--- config.mk ---
export PLATFORM = asap7
export DESIGN_NAME = multi_channel_random_generator
export DESIGN_NICKNAME = d
export VERILOG_FILES = /design/src/rtl/multi_channel_random_generator.sv
export SDC_FILE = /design/constraint.sdc
export NUM_CORES = 1
export LEC_CHECK = 0
export BUFFER_PORTS_ARGS = -buffer_cell BUFx3_ASAP7_75t_R
export CORE_AREA = 1 1 25.3 19.5
export CORNER = WC
export CTS_CLUSTER_DIAMETER = 10
export DETAILED_ROUTE_END_ITERATION = 7
export DIE_AREA = 0 0 26.3 20.5
export SLEW_MARGIN = 5
export SYNTH_ARGS = -nofsm -noshare
export SYNTH_HDL_FRONTEND = slang
export SYNTH_SLANG_ARGS = --single-unit
--- constraint.sdc ---
# times in ps, capacitances in fF
create_clock -name in_clock -period 2210 [get_ports in_clock]
set_clock_uncertainty 10 [all_clocks]
set_input_delay 0 -clock in_clock [delete_from_list [all_inputs] [get_ports in_clock]]
set_output_delay 0 -clock in_clock [all_outputs]
set_load 0.5 [all_outputs]
--- src/rtl/multi_channel_random_generator.sv ---
// multi_channel_random_generator
// NUM_CHANNELS independent ranged random sources. Each channel owns a 16-bit
// Galois LFSR and draws signed WIDTH-bit values uniformly over its inclusive
// [min, max] range by masking the LFSR to the span width and rejecting
// candidates that exceed the span. Results leave on a per-channel valid/ready
// handshake so the consumer can stall any channel without affecting others.
module multi_channel_random_generator #(
    parameter int WIDTH        = 8,
    parameter int NUM_CHANNELS = 4
) (
    input  logic                          in_clock,
    input  logic                          in_reset,
    input  logic                          in_seed_load,
    input  logic [15:0]                   in_seed,
    input  logic [NUM_CHANNELS-1:0]       in_enable,
    input  logic [NUM_CHANNELS*WIDTH-1:0] in_min,
    input  logic [NUM_CHANNELS*WIDTH-1:0] in_max,
    input  logic [NUM_CHANNELS-1:0]       in_ready,
    output logic [NUM_CHANNELS*WIDTH-1:0] out_random,
    output logic [NUM_CHANNELS-1:0]       out_valid,
    output logic [NUM_CHANNELS-1:0]       out_error
);

    localparam logic [15:0] LFSR_TAPS  = 16'hB400;
    localparam logic [15:0] RESET_SEED = 16'hACE1;

    localparam logic [1:0] ST_IDLE   = 2'd0;
    localparam logic [1:0] ST_SEARCH = 2'd1;
    localparam logic [1:0] ST_HOLD   = 2'd2;

    // One Galois right-shift step of x^16+x^14+x^13+x^11+1.
    function automatic logic [15:0] lfsr_step(input logic [15:0] v);
        return v[0] ? ({1'b0, v[15:1]} ^ LFSR_TAPS) : {1'b0, v[15:1]};
    endfunction

    // An all-zero LFSR would lock up, so substitute the state 1.
    function automatic logic [15:0] nonzero(input logic [15:0] v);
        return (v == 16'h0000) ? 16'h0001 : v;
    endfunction

    // Ones from the most significant set bit of d downward (0 when d is 0).
    function automatic logic [WIDTH-1:0] msb_mask(input logic [WIDTH-1:0] d);
        logic [WIDTH-1:0] m;
        m = d;
        for (int s = 1; s < WIDTH; s = s * 2) begin
            m = m | (m >> s);
        end
        return m;
    endfunction

    for (genvar gi = 0; gi < NUM_CHANNELS; gi++) begin : g_chan
        // Per-channel decorrelation constant mixed into every seed.
        localparam logic [15:0] K_CHAN = 16'(32'(gi) * 32'h0000_9E37);

        logic [WIDTH-1:0] min_s;
        logic [WIDTH-1:0] max_s;
        logic [WIDTH:0]   diff_wide_s;
        logic [WIDTH-1:0] diff_s;
        logic [WIDTH-1:0] mask_s;
        logic [WIDTH-1:0] cand_s;
        logic [WIDTH-1:0] sum_s;
        logic             range_bad_s;
        logic             accept_s;

        logic [1:0]       state_r;
        logic [1:0]       state_nxt_s;
        logic [15:0]      lfsr_r;
        logic [15:0]      lfsr_nxt_s;
        logic [WIDTH-1:0] random_r;
        logic [WIDTH-1:0] random_nxt_s;
        logic             valid_r;
        logic             valid_nxt_s;
        logic             error_r;
        logic             error_nxt_s;

        assign min_s = in_min[gi*WIDTH +: WIDTH];
        assign max_s = in_max[gi*WIDTH +: WIDTH];

        // Exact signed difference: one extra bit so min > max shows as a
        // negative result and a valid span fits in WIDTH unsigned bits.
        assign diff_wide_s = {max_s[WIDTH-1], max_s} - {min_s[WIDTH-1], min_s};
        assign range_bad_s = diff_wide_s[WIDTH];
        assign diff_s      = diff_wide_s[WIDTH-1:0];
        assign mask_s      = msb_mask(diff_s);
        assign cand_s      = lfsr_r[WIDTH-1:0] & mask_s;
        assign accept_s    = (cand_s <= diff_s);
        assign sum_s       = min_s + cand_s;

        // Channel FSM state register.
        always_ff @(posedge in_clock or negedge in_reset) begin
            if (!in_reset) begin
                state_r <= ST_IDLE;
            end else begin
                state_r <= state_nxt_s;
            end
        end

        // Next-state selection; a seed load forces every channel idle.
        always_comb begin
            state_nxt_s = state_r;
            if (in_seed_load) begin
                state_nxt_s = ST_IDLE;
            end else begin
                case (state_r)
                    ST_IDLE: begin
                        if (in_enable[gi] && !range_bad_s) begin
                            state_nxt_s = ST_SEARCH;
                        end else begin
                            state_nxt_s = ST_IDLE;
                        end
                    end
                    ST_SEARCH: begin
                        if (!in_enable[gi] || range_bad_s) begin
                            state_nxt_s = ST_IDLE;
                        end else if (accept_s) begin
                            state_nxt_s = ST_HOLD;
                        end else begin
                            state_nxt_s = ST_SEARCH;
                        end
                    end
                    ST_HOLD: begin
                        if (in_ready[gi]) begin
                            state_nxt_s = in_enable[gi] ? ST_SEARCH : ST_IDLE;
                        end else begin
                            state_nxt_s = ST_HOLD;
                        end
                    end
                    default: begin
                        state_nxt_s = ST_IDLE;
                    end
                endcase
            end
        end

        // Next values of the LFSR and the registered outputs.
        always_comb begin
            lfsr_nxt_s   = lfsr_r;
            random_nxt_s = random_r;
            valid_nxt_s  = valid_r;
            error_nxt_s  = error_r;
            if (in_seed_load) begin
                lfsr_nxt_s  = nonzero(in_seed ^ K_CHAN);
                valid_nxt_s = 1'b0;
                error_nxt_s = 1'b0;
            end else begin
                case (state_r)
                    ST_IDLE: begin
                        valid_nxt_s = 1'b0;
                        if (in_enable[gi]) begin
                            error_nxt_s = range_bad_s;
                        end else begin
                            error_nxt_s = 1'b0;
                        end
                    end
                    ST_SEARCH: begin
                        lfsr_nxt_s = lfsr_step(lfsr_r);
                        if (!in_enable[gi]) begin
                            error_nxt_s = 1'b0;
                        end else if (range_bad_s) begin
                            error_nxt_s = 1'b1;
                        end else begin
                            error_nxt_s = 1'b0;
                            if (accept_s) begin
                                random_nxt_s = sum_s;
                                valid_nxt_s  = 1'b1;
                            end else begin
                                valid_nxt_s  = valid_r;
                            end
                        end
                    end
                    ST_HOLD: begin
                        if (in_ready[gi]) begin
                            valid_nxt_s = 1'b0;
                        end else begin
                            valid_nxt_s = valid_r;
                        end
                        if (!in_enable[gi]) begin
                            error_nxt_s = 1'b0;
                        end else begin
                            error_nxt_s = error_r;
                        end
                    end
                    default: begin
                        valid_nxt_s = 1'b0;
                        error_nxt_s = 1'b0;
                    end
                endcase
            end
        end

        // Datapath registers: LFSR, held result, valid and error flags.
        always_ff @(posedge in_clock or negedge in_reset) begin
            if (!in_reset) begin
                lfsr_r   <= nonzero(RESET_SEED ^ K_CHAN);
                random_r <= {WIDTH{1'b0}};
                valid_r  <= 1'b0;
                error_r  <= 1'b0;
            end else begin
                lfsr_r   <= lfsr_nxt_s;
                random_r <= random_nxt_s;
                valid_r  <= valid_nxt_s;
                error_r  <= error_nxt_s;
            end
        end

        assign out_random[gi*WIDTH +: WIDTH] = random_r;
        assign out_valid[gi]                 = valid_r;
        assign out_error[gi]                 = error_r;
    end

endmodule
==> summary.md, run 1 <==
| Metric | Value |
|---|---|
| Vias per inst | 7.47 |
| Cts bufs inserted | 9 |
| Rel. slew slack | 0.137 |
| Cell area after layout | 179 sq um |
| Fin. max-slew vios | 0 |
| Seq cells post-synth | 112 |
| Ys async rst share | 1.00 |
| Top-level port count | 131 |
| Crit end category | register |
| Synth area leaders | DFFASRHQNx1 28%, AO21x1 6.0%, XNOR2x2 5.7% |
| Diodes inserted | 0 |
| Clk Latency, worst-skew pair | 87 ps |
| Routed WL | 3.66 mm |
| CTS tree | built |
| Area leader, netlist | DFFASRHQNx1 |
| Critical path's largest stage delay | 137 ps |
| First-pass GRT wire length | 5.66 mm |
| CTS clk-pin slew, worst paths | 34 ps |
| GRT overflow | 0 |
| Fill count | 2305 |
| Critical path launch point type | primary input |
| Overall global routing resource usage | 0.0812 |
| Pwr Density | 1100 nW/um^2 |
| Status | complete, no violations |
| Longest Clk Path Bufs | 2 |
| Synth warnings | 1 |
| Post-Place Cell Area | 168 sq um |
| Slew @ Worst Pin | 276 ps |
| Initial Util | 0.344 |
| Min Tclk post-route | 1100 ps |
| Post-route clock period utilization | 0.498 |
| Top-count cell post-synth | INVx1 |
| Synth Cell Area | 153 sq um |
| Synth cell count leaders | 171 x INVx1, 112 x DFFASRHQNx1, 105 x AO21x1, 79 x NAND2x1, 70 x AND3x1 |
| Number of global-route vias before repair | 11016 |
| Crit path arrival time | 1145 ps |
| Largest net degree at the start of global routing | 51 |
| Fmax | 0.909 GHz |
| Post-synthesis sequential area ratio | 0.277 |
| Crit Path Class | in -> reg |
| Mapped Avg Cell Area | 0.130 sq um |
| Crit path max-delay cell type | FAx1 |
| MaxCap Viol Count | 0 |
| Via count | 12010 |
| CTS hold repair buffers | 97 |
| Drt wl/cell | 2.28 um |
| Port buffer count | 130 |
| Lkg Pwr | 1700 nW |
| Starting DRC count in detailed routing | 309 |
| DRT Pass-1 Iters | 4 |
| CTS H-tree depth | 3 |
| VDD IR max | 0.000355 V |
| Setup tns final | 0 ps |
| Final-report hold violation count | 0 |
| Final setup vio count | 0 |
| Area growth syn-to-layout | 16.7% |
| DIE WIDTH | 26.3 um |
| Drt drc | 0 |
| GPL Wtd Cong | 0.564 |
| Synth Flop Type | DFFASRHQNx1 |
| Clk sinks | 112 |
| Die area | 539 sq um |
| CP Cell Sequence | BUFx2, BUFx3, INVx1, OA21x2, AO221x1, AND2x2, INVx1, MAJx2, MAJx2, FAx1, INVx1, AND4x1, OA211x2, AOI221x1, OR4x1, OA211x2, MAJx2, AO222x2, OR3x1, AO21x1, FAx1, XOR2x2, XNOR2x2, OA21x2 |
| Die height | 20.5 um |
| Area of the core | 445 sq um |
| Share of the synthesized area in the top cell type | 0.277 |
| Unrepaired setup endpoints after global routing | no |
| Routed Antenna Nets | 0 |
| Clock Tree Root | BUFx8 |
| Fraction of layout cells with a size suffix above 1 | 0.392 |
| CP Data Required Time | 2255 ps |
| DP HPWL | 2.72 mm |
| Crit-path max FO | 6 |
| Post-layout net count | 1577 |
| Worst reg2reg setup slack | 1549 ps |
| Row cnt | 68 |
| Syn Inst Count | 1174 |
| Post-CTS setup buffer count | 0 |
| Hold/Removal Path Class | in -> reg |
| Synth cell types | 49 |
[cell usage in the layout, fill, tap and decap left out, drive strengths merged, types with 3 or more instances in the layout]
cell type and instances:
AND5 5, AO222 11, AO32 13, AND3 70, MAJ 30, XNOR2 57, OR3 31, NAND3 7
AOI211 10, AOI221 8, AOI22 5, AO211 11, OR2 15, BUF 241, DFFASRHQN 112, AO31 13
AO221 11, OR5 7, AO21 105, XOR2 37, AND2 53, INV 179, AND4 15, AOI21 14
OR4 14, FA 20, CKINVDC 3, OA31 8, NOR3 5, OAI21 49, AO22 9, OA22 5
NOR2 21, NAND2 79, OA21 58, TIEHI 112, OA211 25
[power by group]
part | switching [mW] | leakage [nW] | internal [mW] | total [mW]
combinational | 0.0446 | 1380 | 0.0548 | 0.101
clock | 0.0200 | 48.0 | 0.0134 | 0.0334
sequential | 0.00765 | 271 | 0.0534 | 0.0613
[worst max-delay path, delay by kind of cell]
family	cells	cell delay [ps]
compound gates	8	380
fa+ha+maj	5	312
simple gates	4	210
buf+inv	5	146
xor+xnor	2	93
[layer usage]
| layer | GRT usage | routed length (um) | vias up |
|---|---|---|---|
| M7 | 0 | 0 | - |
| M6 | 0 | 0 | 0 |
| M5 | 0.0228 | 139 | 0 |
| M4 | 0.0122 | 248 | 129 |
| M3 | 0.156 | 1700 | 670 |
| M2 | 0.205 | 1570 | 6710 |
| M1 | - | - | 4501 |
[state kept, by name, summed over array words and instances (netlist names)]
signal,count
g_chan.error_r,4
g_chan.lfsr_r,64
g_chan.state_r,8
g_chan.valid_r,4
g_chan.random_r,32
[logic make-up after synthesis]
group | share of synthesized area
flip-flops | 0.277
adder cells (fa/ha/maj) | 0.0524
buffers and inverters | 0.0862
XOR/XNOR | 0.0988
AO/OA/AOI/OAI | 0.290
AND/OR/NAND/NOR | 0.195
other | 0.000286
[path summary, 6_finish.rpt]
check                                                       start                                end  depth (start not counted)
min in group asynchronous                                in_reset  g_chan[0].random_r[5]$_DFFE_PN0P_                          5
worst max register to register     g_chan[0].state_r[1]$_DFF_PN0_  g_chan[0].random_r[7]$_DFFE_PN0P_                          5
worst max-delay path                                   in_min[17]  g_chan[2].random_r[6]$_DFFE_PN0P_                         24
worst min register to register  g_chan[3].random_r[1]$_DFFE_PN0P_  g_chan[3].random_r[1]$_DFFE_PN0P_                          1
max in group asynchronous                                in_reset    g_chan[2].lfsr_r[1]$_DFFE_PN1P_                          5
worst min-delay path                                   in_min[23]  g_chan[2].random_r[7]$_DFFE_PN0P_                          5
[cell type report]
class | count | area, sq um | area share
clock inverter | 7 | 1.53 | 0.00857
clock buffer | 9 | 1.57 | 0.00882
timing repair buffer | 232 | 19.0 | 0.106
sequential | 112 | 42.5 | 0.238
tie | 112 | 4.90 | 0.0274
multi-input combinational | 824 | 97.4 | 0.545
tap | 136 | 3.97 | 0.0222
inverter | 175 | 7.74 | 0.0434
[stage by stage]
stage / hold slack, ps / power [mW] / instances / utilization / setup slack (ps)
detailed placement: 19.5 / 0.161 / 1494 / 0.378 / 1045
finish: 1.65 / 0.196 / 1607 / 0.401 / 1110
floorplan: -52.8 / 0.139 / 1285 / - / 1127
global placement: 19.5 / 0.160 / 1494 / 0.378 / 1059
global route: 0.626 / 0.204 / 1607 / 0.401 / 1079
CTS: 0.0872 / 0.197 / 1607 / 0.401 / 1116
Note: power is estimated with default switching activity, not from simulation.
==> run 2: changes to the inputs <==
- ABC_AREA: default -> 1
- CORE_AREA: 1 1 25.3 19.5 -> 1 1 25.1 19.3
- DIE_AREA: 0 0 26.3 20.5 -> 0 0 26.1 20.3
- clock period: 2210 -> 1080 ps (I/O delays scaled with it)
==> run 2 against run 1 <==
Net effect:
- worst setup slack got worse by 910 ps
- wire length fell by 12%
- flip-flop and latch count stayed put
- hold slack lost 1.5 ps
- first-iteration DRC count shrank 28%
- largest cell class unchanged
==> summary.md, run 2 <==
| Metric | Value |
|---|---|
| Mapped Avg Cell Area | 0.120 sq um |
| Post-layout net count | 1671 |
| Synth warnings | 1 |
| Area of the multi-input gates | 91.3 sq um |
| MaxCap Viol Count | 0 |
| Vias per inst | 6.57 |
| Share of the synthesized area in the top cell type | 0.282 |
| RR Startpoint | g_chan[3].lfsr_r[0]$_DFFE_PN0P_ |
| Longest Clk Path Bufs | 2 |
| CTS H-tree depth | 3 |
| Seq cells post-synth | 112 |
| Post-synthesis sequential area ratio | 0.282 |
| Top-count cell post-synth | INVx1 |
| Clk sinks | 112 |
| First-pass GRT wire length | 5.17 mm |
| Fin. max-slew vios | 0 |
| Commonest non-fill, non-tap cell in the layout | INVx1 |
| DIE WIDTH | 26.1 um |
| Fill count | 2251 |
| Crit end category | register |
| Routed Antenna Nets | 0 |
| Hold/Removal Path Class | in -> async |
| Synth cell count leaders | 270 x INVx1, 133 x NAND2x1, 129 x NOR2x1, 112 x DFFASRHQNx1, 77 x OAI21x1 |
| Diodes inserted | 0 |
| Starting DRC count in detailed routing | 221 |
| Initial Util | 0.346 |
| Cell area after layout | 177 sq um |
| Fraction of layout cells with a size suffix above 1 | 0.285 |
| Clock Tree Root | BUFx8 |
| Reg2Reg Depth | 11 |
| CTS tree | built |
| Critical path origin | in_min[26] |
| Row cnt | 67 |
| Final-report hold violation count | 0 |
| Drt drc | 0 |
| Die area | 530 sq um |
| CTS clk-pin slew, worst paths | 30 ps |
| DP HPWL | 2.57 mm |
| Unrepaired setup endpoints after global routing | no |
| Largest net degree at the start of global routing | 58 |
| Top-level port count | 131 |
| Final setup vio count | 0 |
| Synth area leaders | DFFASRHQNx1 28%, INVx1 7.9%, NAND2x1 7.7% |
| Post-CTS setup buffer count | 0 |
| Top flop regs | g_chan.lfsr_r (64), g_chan.random_r (32), g_chan.state_r (8) |
| GPL Wtd Cong | 0.543 |
| Ys async rst share | 1.00 |
| Area growth syn-to-layout | 17.5% |
| GRT overflow | 0 |
| Worst hold margin | 0.100 ps |
| Syn Inst Count | 1250 |
| VDD IR max | 0.000784 V |
| Drt wl/cell | 1.90 um |
| CP Data Required Time | 1116 ps |
| Worst reg2reg setup slack | 477 ps |
| Overall global routing resource usage | 0.0753 |
| Pwr Density | 2080 nW/um^2 |
| Crit-path max FO | 4 |
| Rel. slew slack | 0.231 |
| Slew @ Worst Pin | 246 ps |
| Setup tns final | 0 ps |
| Fmax | 1.14 GHz |
| Port buffer count | 130 |
| Crit path arrival time | 912 ps |
| Lkg Pwr | 1620 nW |
| Cts bufs inserted | 9 |
| Synth Flop Type | DFFASRHQNx1 |
| Clk Latency, worst-skew pair | 86 ps |
| Reg with most FFs | g_chan.lfsr_r |
| DRT Pass-1 Iters | 4 |
| Die height | 20.3 um |
| Core Util, Final | 0.407 |
| Min Tclk post-route | 877 ps |
| Most frequent cells in the layout | 269 x INVx1, 133 x NAND2x1, 129 x NOR2x1, 129 x BUFx3 |
| Post-Place Cell Area | 167 sq um |
| Critical path launch point type | primary input |
| Area leader, netlist | DFFASRHQNx1 |
| Via count | 11148 |
| Sequential cell area | 42.5 sq um |
| Status | complete, no violations |
| Crit Path Class | in -> reg |
| Reg-to-reg endpoint | g_chan[3].random_r[6]$_DFFE_PN0P_ |
| Synth Cell Area | 150 sq um |
| Post-route clock period utilization | 0.812 |
| Area of the core | 435 sq um |
| Routed WL | 3.22 mm |
| Number of flip-flops under the largest register name | 64 |
| Synth cell types | 43 |
| Crit path to | g_chan[3].random_r[6]$_DFFE_PN0P_ |
| Number of global-route vias before repair | 10552 |
## run 2: changes by cell type after synthesis, moves of 24 or more
cell	change
NOR2x1	+108
INVx1	+99
NAND2x1	+54
AO21x1	-52
AND3x1	-41
AOI21x1	+41
OA21x2	-35
AO221x1	+34
MAJx2	-29
OAI21x1	+28
XNOR2x2	-25
XOR2x2	+24
## run 2: area by class of cell
class	count	share of cell area
clock inverter	5	0.00396
clock buffer	10	0.00990
tap	134	0.0221
inverter	283	0.0713
sequential	112	0.240
multi-input combinational	808	0.517
timing repair buffer	234	0.108
tie	112	0.0277
## run 2: repair_timing
item                                    CTS  global route
hold endpoints to repair                151             1
endpoints found under the setup margin    0             0
hold buffers                             99             1
## run 2: through the flow
stage / instances / worst slack, ps / power [mW]
floorplan: 1361 / 221 / 0.261
global placement: 1583 / 149 / 0.303
detailed placement: 1583 / 137 / 0.304
CTS: 1697 / 202 / 0.372
global route: 1698 / 159 / 0.386
finish: 1698 / 203 / 0.368
## run 2: kinds of logic (layout without fill, tap and decap cells)
logic type | after synthesis | in the layout | share of synthesized area
AOI/OAI and AO/OA | 291 | 291 | 0.228
xor gates and xnor gates | 91 | 91 | 0.0971
adders and majority gates | 21 | 21 | 0.0280
buffers and inverters | 329 | 532 | 0.111
DFF | 112 | 112 | 0.282
other | 1 | 112 | 0.000291
and+or+nand+nor | 405 | 405 | 0.254
## run 2: worst max-delay path, stage by stage
cell,delay (ps)
BUFx2,20
BUFx3,26
INVx2,18
NAND2x2,22
OA21x2,34
INVx1,13
OAI21x1,25
OA21x2,44
NOR2x1,19
OAI22x1,28
FAx1,118
INVx1,44
AND2x4,48
NAND3x2,31
NOR2x1,21
AO21x1,47
NOR2x1,27
FAx1,36
FAx1,60
INVx1,35
FAx1,37
INVx1,28
OA21x2,42
NOR2x1,17
XNOR2x2,56
AOI21x1,17
## run 2: worst min path at each step
stage	cells after the start	to	startpoint	slack, ps
after floorplan	0	g_chan[0].lfsr_r[0]$_DFFE_PN1P_	in_reset	-53
after global placement	3	g_chan[1].state_r[0]$_DFF_PN0_	in_ready[1]	30
after detailed placement	3	g_chan[1].state_r[0]$_DFF_PN0_	in_ready[1]	29
after CTS	5	g_chan[1].random_r[1]$_DFFE_PN0P_	in_min[9]	0.1
after global routing	4	g_chan[3].random_r[1]$_DFFE_PN0P_	in_reset	0.3
final	4	g_chan[3].random_r[1]$_DFFE_PN0P_	in_reset	0.1
## run 2: where the power goes
group / switching (mW) / internal, mW
combinational: 0.0988 / 0.0912
sequential: 0.0110 / 0.104
clock: 0.0347 / 0.0270
total: 0.144 / 0.222
## run 2: per-layer routing
layer  vias to the layer above  wire (um)  global-route usage
M7                           -          0                   0
M6                           0          0                   0
M5                           0        140              0.0240
M4                         132        201              0.0136
M3                         486       1550               0.148
M2                        6111       1330               0.181
M1                        4419          -                   -
==> run 3: changes to the inputs <==
- clock period: 1080 -> 810 ps (I/O delays scaled with it)
==> run 3 against run 2 <==
Net effect:
- worst setup slack worse by 170 ps
- sequential power up 34%
- critical path type unchanged
- critical path depth down 2
- utilization up 0.60 points
==> summary.md, run 3 (synthesis results as in run 2) <==
| Metric | Value |
|---|---|
| Status | complete, no violations |
| Drt wl/cell | 1.89 um |
| Hold/Removal Path Class | in -> reg |
| MaxCap Viol Count | 0 |
| Rel. slew slack | 0.322 |
| Total power | 493 uW |
| CP delay by family, top | adder cells |
| GR Layer Usage M3 | 0.151 |
| Post-Place Cell Area | 170 sq um |
| Clk Latency, worst-skew pair | 84 ps |
| DIE WIDTH | 26.1 um |
| Top flop regs | g_chan.lfsr_r (64), g_chan.random_r (32), g_chan.state_r (8) |
| Overall global routing resource usage | 0.0763 |
| Number of flip-flops under the largest register name | 64 |
| Final setup vio count | 0 |
| First-pass GRT wire length | 5.26 mm |
| CP bufs+invs | 6 |
| Crit path arrival time | 815 ps |
| Area of the multi-input gates | 91.5 sq um |
| Post-layout net count | 1704 |
| Drt drc | 0 |
| Pwr Density | 2750 nW/um^2 |
| Top-level port count | 131 |
| Commonest non-fill, non-tap cell in the layout | INVx1 |
| Vias per inst | 6.57 |
| Most Crowded Layer GR | M2 |
| Die height | 20.3 um |
| CTS clk-pin slew, worst paths | 30 ps |
| Crit path max-delay cell type | FAx1 |
| GR Layer Usage M4 | 0.0145 |
| Most frequent cells in the layout | 264 x INVx1, 132 x BUFx3, 131 x NAND2x1, 131 x BUFx2, 129 x NOR2x1 |
| Starting DRC count in detailed routing | 293 |
| GPL Wtd Cong | 0.550 |
| Longest Clk Path Bufs | 2 |
| Routed Antenna Nets | 0 |
| Port buffer count | 130 |
| GRT M2 Usage | 0.185 |
| VDD IR max | 0.00110 V |
| DRT Pass-1 Iters | 4 |
| Critical path's largest stage delay | 119 ps |
| CTS H-tree depth | 3 |
| CP Cell Sequence | BUFx3, XNOR2x2, INVx2, OR2x2, OA21x2, NOR2x1, OAI22x1, FAx1, INVx1, AND2x4, BUFx3, NAND2x2, OAI21x1, INVx1, FAx1, FAx1, BUFx2, NOR2x1, AOI21x1, OAI21x1, OAI21x1, NAND2x1, XNOR2x2, AOI21x1 |
| Initial Util | 0.346 |
| Row cnt | 67 |
| Diodes inserted | 0 |
| GRT overflow | 0 |
| Critical path launch point type | primary input |
| Final-report hold violation count | 0 |
| Min Tclk post-route | 775 ps |
| Clock Tree Root | BUFx8 |
| Sequential cell area | 42.5 sq um |
| Cts bufs inserted | 9 |
| CP Data Required Time | 850 ps |
| Lkg Pwr | 1660 nW |
| Fin. max-slew vios | 0 |
| Crit end category | register |
| Slew @ Worst Pin | 217 ps |
| Crit Path Class | in -> reg |
| Area of the core | 435 sq um |
| DP HPWL | 2.61 mm |
| Area growth syn-to-layout | 19.2% |
| Fill count | 2290 |
| Routed WL | 3.27 mm |
| Die area | 530 sq um |
| Via count | 11367 |
| Post-route clock period utilization | 0.957 |
| Cell area after layout | 179 sq um |
| Clk sinks | 112 |
| Reg with most FFs | g_chan.lfsr_r |
| Fraction of layout cells with a size suffix above 1 | 0.304 |
| Largest net degree at the start of global routing | 62 |
| Fmax | 1.29 GHz |
| Number of global-route vias before repair | 10829 |
| Crit-path max FO | 3 |
| CTS tree | built |
-- run 3: final timing paths --
path,start,end,slack (ps),cells after the start
max,in_min[28],g_chan[3].random_r[7]$_DFFE_PN0P_,35,24
min,in_min[8],g_chan[1].random_r[0]$_DFFE_PN0P_,9,5
max reg2reg,g_chan[3].lfsr_r[0]$_DFFE_PN0P_,g_chan[3].random_r[6]$_DFFE_PN0P_,225,11
min reg2reg,g_chan[2].random_r[6]$_DFFE_PN0P_,g_chan[2].random_r[6]$_DFFE_PN0P_,73,1
max in group asynchronous,in_reset,g_chan[1].lfsr_r[13]$_DFFE_PN1P_,626,5
min in group asynchronous,in_reset,g_chan[3].random_r[2]$_DFFE_PN0P_,15,5
-- run 3: per-layer routing --
metal / wire length, um / vias to the layer above
M1: - / 4485
M2: 1370 / 6251
M6: 0 / 0
M7: 0 / -
M4: 212 / 127
M5: 128 / 0
M3: 1570 / 504
-- run 3: through the flow --
step / TNS, ps / instances / setup WS, ps / hold WS, ps / util
2_1_floorplan: -226 / 1361 / -45.0 / -52.8 / -
3_3_place_gp: -179 / 1617 / -33.8 / 23.5 / 0.390
3_5_place_dp: -363 / 1617 / -38.7 / 24.1 / 0.390
4_1_cts: 0 / 1723 / 27.1 / 0.00462 / 0.411
5_1_grt: -0.0344 / 1731 / -0.0344 / 3.51 / 0.413
6_report: 0 / 1731 / 34.9 / 8.69 / 0.413
-- run 3: report_power, final --
group / switching, mW / leakage, nW / total [mW] / internal (mW)
clock network: 0.0456 / 38.3 / 0.0785 / 0.0328
logic: 0.134 / 1360 / 0.261 / 0.126
registers: 0.0150 / 258 / 0.154 / 0.139
-- run 3: worst reg2reg max path, delay by kind of cell (launching register included) --
| kind | cells | stage delay [ps] |
|---|---|---|
| DFF | 1 | 139 |
| adders and majority gates | 3 | 136 |
| AOI/OAI and AO/OA | 3 | 111 |
| buffers and inverters | 2 | 60 |
| xor gates and xnor gates | 1 | 56 |
| and+or+nand+nor | 2 | 42 |
-- run 3: area by class of cell --
type                       instances  share of cell area
clock buffer                       9             0.00878
clock inverter                     6             0.00415
inverter                         283              0.0707
multi-input combinational        808               0.510
sequential                       112               0.237
tap                              134              0.0218
tie                              112              0.0273
timing repair buffer             267               0.121
-- run 3: what timing repair did --
item	4_1_cts	5_1_grt
hold buffers	91	5
setup endpoints to repair	0	6
setup buffers	0	4
endpoints found under the hold margin	140	5
